$ cat src/rtl/bin2bcd_seq_pkg.sv
// Shared types and constants for the sequential binary-to-BCD converter.
package bin2bcd_seq_pkg;

    localparam int unsigned BIN_W       = 14;
    localparam int unsigned NUM_DIGITS  = 4;
    localparam int unsigned SHIFT_COUNT = 14;
    localparam int unsigned SCRATCH_W   = 4 * (NUM_DIGITS + 1);
    localparam int unsigned CNT_W       = 4;

    localparam logic [4*NUM_DIGITS-1:0] BCD_SAT = 16'h9999;

    typedef enum logic [1:0] {
        StIdle,
        StShift,
        StFinish
    } state_e;

endpackage

$ cat src/rtl/bin2bcd_seq_if.sv
// Request/result bundle between the converter and its producer/display side.
interface bin2bcd_seq_if;
    import bin2bcd_seq_pkg::*;

    logic                      start;
    logic [BIN_W-1:0]          bin;
    logic                      busy;
    logic                      done;
    logic [4*NUM_DIGITS-1:0]   bcd;
    logic                      ovf;

    modport master (output start, output bin, input busy, input done, input bcd, input ovf);
    modport slave  (input start, input bin, output busy, output done, output bcd, output ovf);

endinterface

$ cat src/rtl/bcd_digit_adj.sv
// Double-dabble digit correction: a BCD digit of 5 or more gets +3 before the shift.
module bcd_digit_adj (
    input  logic [3:0] i_digit,
    output logic [3:0] o_digit
);

    assign o_digit = (i_digit >= 4'd5) ? i_digit + 4'd3 : i_digit;

endmodule

$ cat src/rtl/bin2bcd_seq.sv
// Iterative 14-bit binary to 4-digit BCD converter (shift-and-add-3).
// Define BIN2BCD_SAT_EN to clamp bcd to 9999 when the input exceeds 9999.
module bin2bcd_seq
    import bin2bcd_seq_pkg::*;
(
    input  logic               clk_1MHz,
    input  logic               rst_n,
    bin2bcd_seq_if.slave       bus
);

    state_e                    r_state, w_state_nxt;
    logic [BIN_W-1:0]          r_shreg, w_shreg_nxt;
    logic [SCRATCH_W-1:0]      r_scratch, w_scratch_nxt;
    logic [CNT_W-1:0]          r_cnt, w_cnt_nxt;
    logic [4*NUM_DIGITS-1:0]   r_bcd, w_bcd_nxt;
    logic                      r_ovf, w_ovf_nxt;
    logic                      r_done, w_done_nxt;
    logic [SCRATCH_W-1:0]      w_adj;
    logic                      w_ovf_raw;

    for (genvar g = 0; g < NUM_DIGITS + 1; g++) begin : g_adj
        bcd_digit_adj u_adj (
            .i_digit (r_scratch[4*g +: 4]),
            .o_digit (w_adj[4*g +: 4])
        );
    end

    assign w_ovf_raw = |r_scratch[SCRATCH_W-1 -: 4];

    always_comb begin
        w_state_nxt   = r_state;
        w_shreg_nxt   = r_shreg;
        w_scratch_nxt = r_scratch;
        w_cnt_nxt     = r_cnt;
        w_bcd_nxt     = r_bcd;
        w_ovf_nxt     = r_ovf;
        w_done_nxt    = 1'b0;
        unique case (r_state)
            StIdle: begin
                if (bus.start) begin
                    w_shreg_nxt   = bus.bin;
                    w_scratch_nxt = '0;
                    w_cnt_nxt     = '0;
                    w_state_nxt   = StShift;
                end
            end
            StShift: begin
                // Rotate rather than shift: the top scratch bit is always 0 and the
                // bit fed back into shreg never reaches scratch within 14 steps.
                w_scratch_nxt = {w_adj[SCRATCH_W-2:0], r_shreg[BIN_W-1]};
                w_shreg_nxt   = {r_shreg[BIN_W-2:0], w_adj[SCRATCH_W-1]};
                w_cnt_nxt     = r_cnt + 1'b1;
                if (r_cnt == CNT_W'(SHIFT_COUNT - 1)) begin
                    w_state_nxt = StFinish;
                end
            end
            StFinish: begin
                w_ovf_nxt   = w_ovf_raw;
`ifdef BIN2BCD_SAT_EN
                w_bcd_nxt   = w_ovf_raw ? BCD_SAT : r_scratch[4*NUM_DIGITS-1:0];
`else
                w_bcd_nxt   = r_scratch[4*NUM_DIGITS-1:0];
`endif
                w_done_nxt  = 1'b1;
                w_state_nxt = StIdle;
            end
            default: w_state_nxt = StIdle;
        endcase
    end

    always_ff @(posedge clk_1MHz or negedge rst_n) begin
        if (!rst_n) begin
            r_state   <= StIdle;
            r_shreg   <= '0;
            r_scratch <= '0;
            r_cnt     <= '0;
            r_bcd     <= '0;
            r_ovf     <= 1'b0;
            r_done    <= 1'b0;
        end else begin
            r_state   <= w_state_nxt;
            r_shreg   <= w_shreg_nxt;
            r_scratch <= w_scratch_nxt;
            r_cnt     <= w_cnt_nxt;
            r_bcd     <= w_bcd_nxt;
            r_ovf     <= w_ovf_nxt;
            r_done    <= w_done_nxt;
        end
    end

    assign bus.busy = (r_state != StIdle);
    assign bus.done = r_done;
    assign bus.bcd  = r_bcd;
    assign bus.ovf  = r_ovf;

endmodule

$ cat src/flat_wrapper.sv
// flat-port wrapper written by rule: the top's interface ports become plain ports
module bin2bcd_seq_flat import bin2bcd_seq_pkg::*;
  (clk_1MHz, rst_n, bus_start, bus_bin, bus_busy, bus_done, bus_bcd, bus_ovf);
  bin2bcd_seq_if bus_i ();
  input  logic clk_1MHz;
  input  logic rst_n;
  input wire logic [$bits(bus_i.start)-1:0] bus_start;
  input wire logic [$bits(bus_i.bin)-1:0] bus_bin;
  output wire logic [$bits(bus_i.busy)-1:0] bus_busy;
  output wire logic [$bits(bus_i.done)-1:0] bus_done;
  output wire logic [$bits(bus_i.bcd)-1:0] bus_bcd;
  output wire logic [$bits(bus_i.ovf)-1:0] bus_ovf;
  assign bus_i.start = bus_start;
  assign bus_i.bin = bus_bin;
  assign bus_busy = bus_i.busy;
  assign bus_done = bus_i.done;
  assign bus_bcd = bus_i.bcd;
  assign bus_ovf = bus_i.ovf;
  bin2bcd_seq u_core (.clk_1MHz(clk_1MHz), .rst_n(rst_n), .bus(bus_i));
endmodule
$ cat config.mk
export PLATFORM = ihp-sg13g2
export DESIGN_NAME = bin2bcd_seq_flat
export DESIGN_NICKNAME = d
export VERILOG_FILES = /design/src/rtl/bin2bcd_seq_pkg.sv /design/src/rtl/bin2bcd_seq_if.sv /design/src/rtl/bcd_digit_adj.sv /design/src/rtl/bin2bcd_seq.sv /design/src/flat_wrapper.sv
export SDC_FILE = /design/constraint.sdc
export NUM_CORES = 1
export LEC_CHECK = 0
export BUFFER_PORTS_ARGS = -buffer_cell sg13g2_buf_2
export CAP_MARGIN = 15
export CORE_UTILIZATION = 56
export CTS_BUF_LIST = sg13g2_buf_8 sg13g2_buf_16
export DETAILED_ROUTE_END_ITERATION = 10
export GPL_ROUTABILITY_DRIVEN = 0
export PLACE_DENSITY_LB_ADDON = 0.3
export SYNTH_ARGS = -nofsm -noshare
export SYNTH_HDL_FRONTEND = slang
export SYNTH_SLANG_ARGS = --single-unit
$ cat constraint.sdc
create_clock -name clk_1MHz -period 1.1 [get_ports clk_1MHz]
set_input_delay 0.055 -clock clk_1MHz [delete_from_list [all_inputs] [get_ports clk_1MHz]]
set_output_delay 0.055 -clock clk_1MHz [all_outputs]
set_load 0.005 [all_outputs]
## After elaboration in Yosys (flattened, before gate mapping)

Cells that the tools add are included.

- Flip-flop bits (word level): 58

- $add $sub $neg: 6
- Magnitude comparators: 5
- Multiplexer cells: 15
- Equal/unequal tests: 5
- Reductions and logical operators: 6

Operators by type and width:

| cell | count |
|---|---|
| $pmux 20 s2 | 1 |
| $pmux 14 s2 | 1 |
| $mux 4 | 6 |
| $add 4x2->4 const B | 5 |
| $ge 4x3->1 const B | 5 |
| $mux 20 | 1 |
| $mux 14 | 1 |
| $pmux 4 s2 | 1 |
| $add 4x1->4 const B | 1 |
| $eq 4x4->1 const B | 1 |
| $mux 2 | 2 |
| $pmux 2 s2 | 1 |
| $reduce_and 2->1 | 2 |
| $reduce_bool 2->1 | 2 |
| $reduce_or 4->1 | 1 |
| $eq 2x1->1 const B | 1 |
| $eq 2x2->1 const B | 1 |
| $logic_not 2->1 | 1 |
| $ne 2x1->1 const B | 1 |
| $ne 2x2->1 const B | 1 |
| $mux 1 | 1 |

## Depth between registers and ports, before layout

Gate-level depths: netlist of run 1.

- Depth after elaboration: 3
- Depth in mapped cells: 7
- Depth with buffers taken out: 4

## Hierarchy

Synthesis of run 1 repeated with hierarchy kept, for this count alone.

- Cells, all modules: 248
- Area total of the unflattened synthesis: 5288.8 um^2

By module, submodules not included:

| module | cells an instance | times used | area an instance (um^2) |
|---|---|---|---|
| bin2bcd_seq | 183 | 1 | 4572.3 |
| bcd_digit_adj | 13 | 5 | 143.3 |

## Worst setup path after synthesis of run 1

Ideal clock, no wire load.

- Path type: reg-to-reg
- Start point: register u_core.r_state[0]
- End point: register u_core.r_bcd[12], in the netlist u_core.bus.bcd[12]
- Data arrival time: 0.697 ns
- Required time: 0.978 ns
- Period minus slack after synthesis: 0.819 ns
- Cell stages (with the launch flop): 6
- Setup slack: 0.281 ns
- Cells stage by stage: dfrbpq_1 buf_8 nand2b_1 buf_2 buf_4 mux2_1

- Longest elaborated chain between the ends: 1

RTL lines:

| what | RTL line | text |
|---|---|---|
| start, declared | bin2bcd_seq.sv:11 | `state_e r_state, w_state_nxt;` |
| start signal, assigned | bin2bcd_seq.sv:73 | `r_state <= StIdle;` |
| start signal, assigned | bin2bcd_seq.sv:81 | `r_state <= w_state_nxt;` |
| $eq 2x2->1 | bin2bcd_seq.sv:38 | `unique case (r_state)` |
| end signal, assigned | bin2bcd_seq.sv:85 | `r_bcd <= w_bcd_nxt;` |
| end, declared | bin2bcd_seq.sv:15 | `logic [4*NUM_DIGITS-1:0] r_bcd, w_bcd_nxt;` |

Every way passes these cells.
A chain may end at the register's enable or synchronous reset.

## Worst setup path in the final report of run 1

- Start point: register u_core.r_state[1]
- End point: register u_core.r_shreg[5]

- Longest elaborated chain between the ends: 3

RTL lines:

| what | RTL line | text |
|---|---|---|
| $eq 2x1->1 / $logic_not 2->1 (equally long branches) | bin2bcd_seq.sv:38 |  |
| $reduce_bool 2->1 (no line) / $ne 2x2->1 (equally long branches) | n/a |  |
| $reduce_and 2->1 (no line) | n/a |  |
| end signal, assigned | bin2bcd_seq.sv:82 | `r_shreg <= w_shreg_nxt;` |
| end, declared | bin2bcd_seq.sv:12 | `logic [BIN_W-1:0] r_shreg, w_shreg_nxt;` |

Several ways; a longest one is shown, not always the timed one.

==> key figures, run 1 <==
Run status
  – Status: finished with violations
  – Failing checks: max-fanout violations

Floorplanning
  – Core Area: 0.00862 mm²
  – Tap cells: 0
  – Std cell rows: 24
  – DIE AREA: 0.0170 mm²
  – # IOs: 36
  – Die extent in x: 130 µm
  – Starting density of the core: 0.592
  – Die height: 130 µm

Setup path
  – Worst EP arrival: 1140 ps
  – Worst-path maximum fanout: 8
  – Setup CP Type: reg -> reg
  – RR Startpoint: u_core.r_state[1]$_DFFE_PN0P_
  – Critical Path Source Type: register
  – R2R depth: 5
  – End of the worst register-to-register path: u_core.r_shreg[5]$_DFFE_PN0P_
  – Critical Path Sink Type: register
  – CP required: 1250 ps
  – Register-to-Register Setup Slack: 110 ps

STA
  – Fin. Hold Viols: 0
  – Least-Margin Pin Slew: 240 ps
  – Worst Skew: 5.33 ps
  – Peak Freq: 1010 MHz
  – Fin. max-slew vios: 0
  – Crit share post-route: 0.896
  – Min Tclk post-route: 985 ps
  – Sum Neg Setup Slack: 0 ps
  – Relative slew slack: 0.904
  – Max-fanout violation count: 1
  – Final setup vio count: 0
  – RSZ-0062 raised after global routing: false

Synthesis
  – Syn Nets: 300
  – Netlist Area Pre-Place: 0.00510 mm²
  – Synth Instances: 283
  – Sequential share of the synthesized area: 0.557
  – Yosys warns: 1
  – Primary FF master, synth: dfrbpq_1
  – Synth Register Bits: 58
  – Unique masters post-synth: 24
  – Most instantiated cells after synthesis: dfrbpq_1 (58), o21ai_1 (40), nand2_1 (28)
  – Top cell type's share of synthesized area: 0.557
  – Top cell type by total area after synthesis: dfrbpq_1
  – Mean Syn Cell Area: 18.0 µm²
  – Cell with the most instances after synthesis: dfrbpq_1
  – Ranking of synthesized cells by area: dfrbpq_1 (56%), o21ai_1 (7.1%), mux2_1 (5.0%), buf_8 (4.2%), nand2_1 (4.0%)

Power and ir drop
  – PwrDens: 1520 mW/mm²
  – Switch share: 0.243
  – Logic pwr share: 0.229
  – VDD IR-drop max: 15.8 mV
  – Leakage: 188 nW
  – Clock power frac: 0.305
  – Int Power: 0.00737 W
  – Switching pwr: 0.00237 W
  – Sequential Power Share: 0.466

Placed design
  – Placed Cells: 337
  – Detailed placement HPWL: 5.69 mm
  – Placed Area: 0.00541 mm²
  – I/O Buffers: 35

Drt
  – DR vias/cell: 5.92
  – Initial DRT Pass Iterations: 4
  – Post-Route WL: 8.46 mm
  – Avg WL per Cell: 22.6 µm
  – Antenna-violating nets left: 0
  – DR vias: 2,215
  – DR iter-0 viols: 67
  – DRC Markers: 0

Global routing
  – First-pass GRT wire length: 13.7 mm
  – GRT Overall Usage: 0.0726
  – Vias in the first global route: 2,191
  – Total global routing overflow: 0
  – Antenna violations before repair: 0
  – Largest net degree at the start of global routing: 17

Final layout
  – Multi-input gate area: 0.00187 mm²
  – Fill cell count: 383
  – Antenna diodes: 0
  – Fraction of layout cells with a size suffix above 1: 0.171
  – Seq. cell area: 0.00284 mm²
  – Final nets: 387
  – Area Growth Syn to Fin: 25.8%
  – Finished layout cell area: 0.00642 mm²
  – Final Non-Filler Cells: 374

CTS
  – CTS tree: done
  – Post-CTS resize count: 0
  – Max clock buf depth: 2
  – CTS root buf: buf_8
  – Worst-path clk slew: 30 ps
  – Total CTS buffers: 17
  – Clk sinks: 58
  – Clk Latency, worst-skew pair: 290 ps
  – H-Tree Depth: 4

Min path
  – WHS Path Cells: 4
  – Hold Crit Class: in -> reg
  – Hold path startpoint: bus_start
  – Min-Delay Endpoint: u_core.r_shreg[0]$_DFFE_PN0P_

Flow run
  – Max cap viols: 0
-- what timing repair did --
action / in CTS / in global routing
setup buffers: 0 / 0
hold buffers: 14 / 0
endpoints found under the hold margin: 14 / 0
-- stage by stage --
step,hold WS [ps],worst slack [ps],utilization,total power [W]
6_report,31.2,115,0.745,0.00974
5_1_grt,38.8,0.526,0.745,0.0103
4_1_cts,18.4,119,0.745,0.00978
3_5_place_dp,269,139,0.627,0.00674
3_3_place_gp,262,156,0.627,0.00664
2_1_floorplan,152,281,-,0.00631
-- layout by cell type (no fill, tap or decap) --
cell type      synthesis  final
dfrbpq_1              58     58
xnor2_1                5      5
buf_1                  0     25
nand2_1               28     28
a21oi_1               22     22
nor2_1                14     14
and2_1                12     12
buf_16                 0     16
or2_1                  4      4
buf_2                  3     44
and4_1                 1      1
nor3_1                11     11
a22oi_1               10     10
nor2b_1                6      6
nand2b_1               9      9
nand4_1                1      1
dlygate4sd3_1          0     14
buf_8                  9      2
a21o_1                 5      5
a221oi_1               1      1
o21ai_1               40     40
nand3_1                6      6
or2_2                  1      1
nor2b_2                1      1
mux2_1                14     14
inv_1                 18     24
-- per-layer routing --
metal   vias to the layer above  wire length, µm  GRT usage  share of wire
Metal1                     1185                -          -              -
Metal2                      960             4680      0.201           0.55
Metal3                       70             3370      0.102           0.40
Metal4                        0              405          0          0.048
Metal5                        -                0          0              0
-- worst max-delay path, stage by stage, from the launching register on --
cell	delay, ps
dfrbpq_1	240
nand2b_1	130
buf_2	130
buf_2	140
a21oi_1	90
o21ai_1	110
-- sequential cells by signal (all words and copies together), names as in the netlist --
signal / cells
u_core.bus.ovf: 1
u_core.r_scratch: 20
u_core.r_state: 2
u_core.bus.bcd: 16
u_core.bus.done: 1
u_core.r_cnt: 4
u_core.r_shreg: 14
-- how the worst max path moves through the flow --
stage / start / cells after the start / slack (ps) / end
5_1_grt: u_core.r_state[1]$_DFFE_PN0P_ / 5 / 0.5 / u_core.r_shreg[11]$_DFFE_PN0P_
6_report: u_core.r_state[1]$_DFFE_PN0P_ / 5 / 110 / u_core.r_shreg[5]$_DFFE_PN0P_
2_1_floorplan: u_core.r_state[0]$_DFFE_PN0P_ / 5 / 280 / u_core.bus.bcd[12]$_DFFE_PN0P_
3_5_place_dp: u_core.r_state[1]$_DFFE_PN0P_ / 5 / 140 / u_core.r_shreg[9]$_DFFE_PN0P_
3_3_place_gp: u_core.r_state[1]$_DFFE_PN0P_ / 5 / 160 / u_core.r_shreg[6]$_DFFE_PN0P_
4_1_cts: u_core.r_state[1]$_DFFE_PN0P_ / 5 / 120 / u_core.r_scratch[7]$_DFFE_PN0P_
-- final cells by class --
class                           instances  area share
Inverter                               18      0.0153
Clock inverter                          6     0.00509
Sequential cell                        58       0.443
Multi-Input combinational cell        191       0.291
Clock buffer                           17       0.117
Timing Repair Buffer                   84       0.130
-- power groups by stage --
stage               combinational, W  clock, W  sequential [W]
CTS                          0.00223   0.00300         0.00454
finish                       0.00223   0.00297         0.00454
global placement             0.00210         0         0.00454
detailed placement           0.00217         0         0.00456
floorplan                    0.00187         0         0.00444
global route                 0.00254   0.00310         0.00463
-- logic make-up (layout without fill, tap and decap cells) --
logic type,Yosys count,count (layout),synth area share
simple gates,94,94,0.155
compound gates,78,78,0.147
flops,58,58,0.557
buf+inv,34,125,0.0775
mux,14,14,0.0498
xor+xnor,5,5,0.0142
Power figures use the tool's default switching activity.
==> inputs of run 2 (changes only) <==
--- a/config.mk
+++ b/config.mk
@@ -7,6 +7,7 @@
 export LEC_CHECK = 0
 export BUFFER_PORTS_ARGS = -buffer_cell sg13g2_buf_2
 export CAP_MARGIN = 15
+export CORE_ASPECT_RATIO = 0.75
 export CORE_UTILIZATION = 56
 export CTS_BUF_LIST = sg13g2_buf_8 sg13g2_buf_16
 export DETAILED_ROUTE_END_ITERATION = 10
==> run 2 against run 1 <==
The flow still finishes with violations (max-fanout violations). First-iteration DRC count grew to 2.7 times the previous value. Largest cell class unchanged. Sequential share of layout area is 0.21 points higher. Die area up 0.41%. Fmax is 2.3% lower. Clock-buffer cell count did not move. Critical path depth grew 1. Via count up 0.32%. Worst setup slack worse by 23 ps. Highest routed layer unchanged. Clock skew up 8.7 ps. Critical endpoint is now u_core.r_shreg[10]$_DFFE_PN0P_. Combinational power about the same. Core utilization shrank 1.2 points. Global-route usage fell by 0.25 points.
==> key figures, run 2 (synthesis results as in run 1) <==
Floorplanning
  – Starting density of the core: 0.585 (-0.00701)
  – Core Area: 0.00873 mm² (+1.2%)
  – Die extent in x: 145 µm (+11%)
  – Tap cells: 0 (unchanged)
  – DIE AREA: 0.0171 mm² (+0.41%)
  – Std cell rows: 21 (-13%)
  – # IOs: 36 (unchanged)
  – Die height: 118 µm (-9.8%)

CTS
  – Post-CTS setup repair buffer count: 0 (unchanged)
  – CTS tree: done
  – Clk sinks: 58 (unchanged)
  – Total CTS buffers: 17 (unchanged)
  – Max clock buf depth: 2 (unchanged)
  – Clk Latency, worst-skew pair: 290 ps (about the same)
  – H-Tree Depth: 4 (unchanged)
  – CTS root buf: buf_8
  – Worst-path clk slew: 30 ps (about the same)

STA
  – RSZ-0062 raised after global routing: false
  – Fin. max-slew vios: 0 (unchanged)
  – Relative slew slack: 0.910 (+0.00594)
  – Worst Skew: 14.0 ps (+8.70 ps)
  – Least-Margin Pin Slew: 225 ps (-14.9 ps)
  – Peak Freq: 992 MHz (-2.3%)
  – Max-fanout violation count: 1 (unchanged)
  – Sum Neg Setup Slack: 0 ps (unchanged)
  – Crit share post-route: 0.917 (+0.0211)
  – Min Tclk post-route: 1010 ps (+23.2 ps)
  – Final setup vio count: 0 (unchanged)
  – Fin. Hold Viols: 0 (unchanged)

Drt
  – DR iter-0 viols: 179 (+170%)
  – DR vias/cell: 6.02 (+1.7%)
  – DRC Markers: 0 (unchanged)
  – Initial DRT Pass Iterations: 4 (unchanged)
  – DR vias: 2,222 (+0.32%)
  – Antenna-violating nets left: 0 (unchanged)
  – Avg WL per Cell: 22.7 µm (+0.20%)
  – Post-Route WL: 8.36 mm (-1.1%)

Final layout
  – Commonest cells after routing, fill and taps aside: dfrbpq_1 (58), buf_2 (48), o21ai_1 (40)
  – Most common cell after layout, fill and taps aside: dfrbpq_1
  – Fraction of layout cells with a size suffix above 1: 0.187 (+0.0159)
  – Antenna diodes: 0 (unchanged)
  – Final nets: 382 (-1.3%)
  – Area Growth Syn to Fin: 25.2%
  – Max FFs per register: 20 (unchanged)
  – Fill cell count: 374 (-2.3%)
  – Reg with most FFs: u_core.r_scratch

Setup path
  – Critical Path Source Type: register
  – End of the worst register-to-register path: u_core.r_shreg[10]$_DFFE_PN0P_
  – Critical Path Sink Type: register
  – Register-to-Register Setup Slack: 90 ps (-20 ps)
  – RR Startpoint: u_core.r_state[1]$_DFFE_PN0P_
  – Setup CP Type: reg -> reg
  – Worst EP arrival: 1170 ps (+30 ps)
  – Worst path max stage delay: 260 ps (+20 ps)
  – CP required: 1270 ps (+20 ps)
  – CP max stage cell: dfrbpq_1
  – Worst-path maximum fanout: 8 (unchanged)
  – Cell Chain, Critical Path: inv_1 -> o21ai_1 -> buf_1 -> buf_1 -> nand2_1 -> o21ai_1
  – R2R depth: 6 (+1)

Power and ir drop
  – Switching pwr: 0.00239 W (+0.80%)
  – Sequential Power Share: 0.467 (about the same)
  – PwrDens: 1530 mW/mm² (+0.50%)
  – Int Power: 0.00736 W (-0.23%)
  – Clock power frac: 0.304 (about the same)
  – Leakage: 201 nW (+7.2%)
  – Logic pwr share: 0.229 (about the same)
  – Total Power: 0.00975 W (about the same)
  – VDD IR-drop max: 20.5 mV (+30%)
  – Switch share: 0.245 (+0.00190)

Global routing
  – Total global routing overflow: 0 (unchanged)
  – Antenna violations before repair: 0 (unchanged)
  – First-pass GRT wire length: 13.4 mm (-1.6%)
  – GRT Overall Usage: 0.0701 (-0.00252)
  – Vias in the first global route: 2,237 (+2.1%)
  – Largest net degree at the start of global routing: 17 (unchanged)

Placed design
  – Detailed placement HPWL: 5.83 mm (+2.5%)
  – I/O Buffers: 35 (unchanged)

Min path
  – Hold Crit Class: in -> reg
  – WHS Path Cells: 3 (-1)
  – Min-Delay Endpoint: u_core.r_shreg[2]$_DFFE_PN0P_
  – Hold path startpoint: bus_bin[2]

Run status
  – Failing checks: max-fanout violations
  – Status: finished with violations

Flow run
  – Max cap viols: 0 (unchanged)
-- run 2: metal layers --
metal	routed length (µm)	part of all wire	vias up	GRT usage
Metal1	-	-	1172	-
Metal2	4530	0.54	1010	0.185
Metal3	3630	0.43	40	0.106
Metal4	199	0.024	0	0
Metal5	0	0	-	0
-- run 2: how the worst max path moves through the flow --
stage / from / end / slack [ps] / cells after the start
3_5_place_dp: u_core.r_state[1]$_DFFE_PN0P_ / u_core.r_scratch[7]$_DFFE_PN0P_ / 100 / 6
4_1_cts: u_core.r_state[1]$_DFFE_PN0P_ / u_core.r_scratch[16]$_DFFE_PN0P_ / 90 / 6
2_1_floorplan: u_core.r_state[0]$_DFFE_PN0P_ / u_core.bus.bcd[12]$_DFFE_PN0P_ / 280 / 5
3_3_place_gp: u_core.r_state[1]$_DFFE_PN0P_ / u_core.r_scratch[2]$_DFFE_PN0P_ / 110 / 5
6_report: u_core.r_state[1]$_DFFE_PN0P_ / u_core.r_shreg[10]$_DFFE_PN0P_ / 90 / 6
5_1_grt: u_core.r_state[1]$_DFFE_PN0P_ / u_core.r_shreg[10]$_DFFE_PN0P_ / 3 / 6
-- run 2: per-stage QoR --
stage	hold slack, ps	worst slack (ps)	instances	instance area, µm²	util
2_1_floorplan	152	281	283	5100	-
3_3_place_gp	261	106	333	5390	0.618
3_5_place_dp	270	99.0	333	5390	0.618
4_1_cts	0.612	92.9	369	6380	0.732
5_1_grt	23.8	2.98	369	6390	0.732
6_report	12.4	91.5	369	6390	0.732
-- run 2: area by class of cell --
type                            count  area [µm²]  share of cell area
Clock buffer                       17         749               0.117
Multi-Input combinational cell    191        1870               0.292
Sequential cell                    58        2840               0.445
Clock inverter                      6        32.7             0.00511
Inverter                           18        98.0              0.0153
Timing Repair Buffer               79         802               0.126
-- run 2: critical path, delay by kind of cell (launching register included) --
family          cells  cell delay (ps)
buf+inv             3              420
flops               1              260
compound gates      2              110
simple gates        1              100
-- run 2: power by group through the flow --
stage               clock, W  combinational, W  sequential [W]
floorplan                  0           0.00187         0.00444
global placement           0           0.00209         0.00454
detailed placement         0           0.00215         0.00457
CTS                  0.00299           0.00221         0.00455
global route         0.00308           0.00249         0.00463
finish               0.00296           0.00223         0.00455
-- run 2: repair_timing --
action                                 in CTS  in global routing
endpoints found under the hold margin      16                  0
hold buffers                               13                  0
setup endpoints to repair                   0                  2
resized for setup                           0                  3
==> inputs of run 3 (changes only) <==
--- a/config.mk
+++ b/config.mk
@@ -6,13 +6,12 @@
 export NUM_CORES = 1
 export LEC_CHECK = 0
 export BUFFER_PORTS_ARGS = -buffer_cell sg13g2_buf_2
-export CAP_MARGIN = 15
-export CORE_ASPECT_RATIO = 0.75
 export CORE_UTILIZATION = 56
 export CTS_BUF_LIST = sg13g2_buf_8 sg13g2_buf_16
 export DETAILED_ROUTE_END_ITERATION = 10
 export GPL_ROUTABILITY_DRIVEN = 0
 export PLACE_DENSITY_LB_ADDON = 0.3
+export SETUP_SLACK_MARGIN = 0.2
 export SYNTH_ARGS = -nofsm -noshare
 export SYNTH_HDL_FRONTEND = slang
 export SYNTH_SLANG_ARGS = --single-unit
==> run 3 against run 2 <==
The run still ends with max-fanout violations unresolved. Cell count is 4.3% higher. Clock-buffer cell count stayed put. Routed wire length increased by 8.0%. Largest power group unchanged.
==> key figures, run 3 (synthesis results as in run 1) <==
STA
  – RSZ-0062 raised after global routing: true
  – Least-Margin Pin Slew: 217 ps (-7.58 ps)
  – Hold slack: 37.8 ps (+25.4 ps)
  – Relative slew slack: 0.913 (+0.00302)
  – Fin. Hold Viols: 0 (unchanged)
  – Min Tclk post-route: 916 ps (-92.5 ps)
  – Sum Neg Setup Slack: 0 ps (unchanged)
  – Peak Freq: 1090 MHz (+10%)
  – Fin. max-slew vios: 0 (unchanged)
  – Crit share post-route: 0.833 (-0.0841)
  – Worst Skew: 6.06 ps (-7.96 ps)
  – Final setup vio count: 0 (unchanged)
  – Max-fanout violation count: 1 (unchanged)

Drt
  – DRC Markers: 0 (unchanged)
  – DR iter-0 viols: 112 (-37%)
  – WL Metal2: 5.14 mm (+14%)
  – WL Metal4: 215 µm (+8.0%)
  – Initial DRT Pass Iterations: 4 (unchanged)
  – DR vias: 2,319 (+4.4%)
  – DR vias/cell: 6.02 (about the same)
  – Post-Route WL: 9.02 mm (+8.0%)
  – Avg WL per Cell: 23.4 µm (+3.5%)
  – DR WL Metal3: 3.64 mm (+0.33%)
  – Antenna-violating nets left: 0 (unchanged)

Setup path
  – RR Startpoint: u_core.r_state[1]$_DFFE_PN0P_
  – CP required: 1270 ps (about the same)
  – Cell Chain, Critical Path: buf_2 -> nor2b_2 -> buf_2 -> buf_1 -> buf_2 -> and4_1
  – Worst EP arrival: 1080 ps (-90 ps)
  – Worst-path maximum fanout: 6 (-2)
  – Critical Path Source: u_core.r_state[1]$_DFFE_PN0P_
  – Critical Path Source Type: register
  – CP dominant cell by count: buf_2
  – Worst path max stage delay: 200 ps (-60 ps)
  – Setup CP Type: reg -> reg
  – CP max stage cell: dfrbpq_2
  – Critical Path Sink Type: register

Final layout
  – Reg with most FFs: u_core.r_scratch
  – Seq. cell area: 0.00284 mm² (+0.13%)
  – Area Growth Syn to Fin: 30.6%
  – Fin util: 0.773 (+0.0408)
  – Fill cell count: 348 (-7.0%)
  – Most common cell after layout, fill and taps aside: dfrbpq_1
  – Final Non-Filler Cells: 385 (+4.3%)
  – Commonest cells after routing, fill and taps aside: dfrbpq_1 (56), buf_2 (47), o21ai_1 (40)
  – Multi-input gate area: 0.00188 mm² (+0.97%)
  – Finished layout cell area: 0.00666 mm² (+4.3%)
  – Fraction of layout cells with a size suffix above 1: 0.226 (+0.0390)
  – Final nets: 398 (+4.2%)
  – Antenna diodes: 0 (unchanged)
  – Max FFs per register: 20 (unchanged)

Floorplanning
  – Die height: 130 µm (+11%)
  – Starting density of the core: 0.592 (+0.00701)
  – # IOs: 36 (unchanged)
  – DIE AREA: 0.0170 mm² (-0.41%)
  – Core Area: 0.00862 mm² (-1.2%)
  – Die extent in x: 130 µm (-10%)
  – Tap cells: 0 (unchanged)
  – Std cell rows: 24 (+14%)

Power and ir drop
  – Leakage: 183 nW (-9.2%)
  – PwrDens: 1530 mW/mm² (about the same)
  – Clock power frac: 0.292 (-0.012)
  – Switching pwr: 0.00251 W (+4.9%)
  – Sequential Power Share: 0.449 (-0.018)
  – Int Power: 0.00766 W (+4.1%)
  – Logic pwr share: 0.259 (+0.030)
  – VDD IR-drop max: 20.3 mV (-0.79%)
  – Switch share: 0.247 (+0.00135)

CTS
  – Total CTS buffers: 17 (unchanged)
  – H-Tree Depth: 4 (unchanged)
  – CTS tree: done
  – Worst-path clk slew: 30 ps (about the same)
  – CTS root buf: buf_8
  – Clk Latency, worst-skew pair: 290 ps (about the same)
  – Clk sinks: 58 (unchanged)
  – Max clock buf depth: 2 (unchanged)

Run status
  – Status: finished with violations
  – Failing checks: max-fanout violations

Flow run
  – Max cap viols: 0 (unchanged)

Global routing
  – Antenna violations before repair: 0 (unchanged)
  – Total global routing overflow: 0 (unchanged)
  – Vias in the first global route: 2,215 (-0.98%)
  – GRT Overall Usage: 0.0740 (+0.00393)
  – First-pass GRT wire length: 14.0 mm (+4.0%)
  – Largest net degree at the start of global routing: 17 (unchanged)

Placed design
  – Placed Area: 0.00541 mm² (+0.37%)
  – Placed Cells: 337 (+1.2%)
  – I/O Buffers: 35 (unchanged)
  – Detailed placement HPWL: 5.69 mm (-2.4%)

Min path
  – Hold path startpoint: bus_start
  – Hold Crit Class: in -> reg
==> run 3: changes by cell type in the layout (fill, tap and decap cells not counted), moves of 2 or more <==
cell,change
dfrbpq_2,+2
nand2_1,-2
buf_8,+4
dfrbpq_1,-2
buf_1,+3
buf_4,+9
nand2_2,+2
==> run 3: area by class of cell <==
cell class,instances,area share
inverter,18,0.0147
clock inverter,6,0.00490
clock buffer,17,0.112
timing repair buffer,95,0.158
sequential,58,0.427
multi-input combinational,191,0.283
==> run 3: timing repair <==
item	CTS	global route
endpoints found under the setup margin	31	43
gates resized for setup	12	25
hold buffers	14	0
cloned	0	0
pin swaps	0	7
hold endpoints to repair	14	0
setup buffers	8	3
==> run 3: critical path: cells and delay by family, from the launching register on <==
kind / cells / cell delay [ps]
buffers and inverters: 4 / 340
AND/OR/NAND/NOR: 2 / 250
flip-flops: 1 / 200
==> run 3: power groups by stage <==
stage | sequential (W) | combinational (W) | clock (W)
6_report | 0.00456 | 0.00263 | 0.00297
4_1_cts | 0.00454 | 0.00238 | 0.00300
5_1_grt | 0.00465 | 0.00293 | 0.00309
2_1_floorplan | 0.00444 | 0.00187 | 0
3_5_place_dp | 0.00456 | 0.00217 | 0
3_3_place_gp | 0.00454 | 0.00210 | 0
==> run 3: metrics by stage <==
step / total power, W / worst slack (ps)
6_report: 0.0102 / 184
5_1_grt: 0.0107 / 126
4_1_cts: 0.00992 / 185
3_5_place_dp: 0.00674 / 139
3_3_place_gp: 0.00664 / 156
2_1_floorplan: 0.00631 / 281
==> run 3: metal layers <==
| metal | track usage | part of all wire |
|---|---|---|
| Metal2 | 0.207 | 0.57 |
| Metal3 | 0.103 | 0.40 |
| Metal4 | 0 | 0.024 |
| Metal5 | 0 | 0.0027 |
==> run 3: final timing paths <==
check	to	slack (ps)	cells past startpoint
setup / recovery	u_core.r_state[1]$_DFFE_PN0P_	180	6
hold / removal	u_core.r_shreg[0]$_DFFE_PN0P_	40	4
setup reg to reg	u_core.r_state[1]$_DFFE_PN0P_	180	6
hold reg to reg	u_core.bus.bcd[2]$_DFFE_PN0P_	280	2
max in group asynchronous	u_core.r_shreg[8]$_DFFE_PN0P_	690	3
min in group asynchronous	u_core.r_scratch[1]$_DFFE_PN0P_	130	2
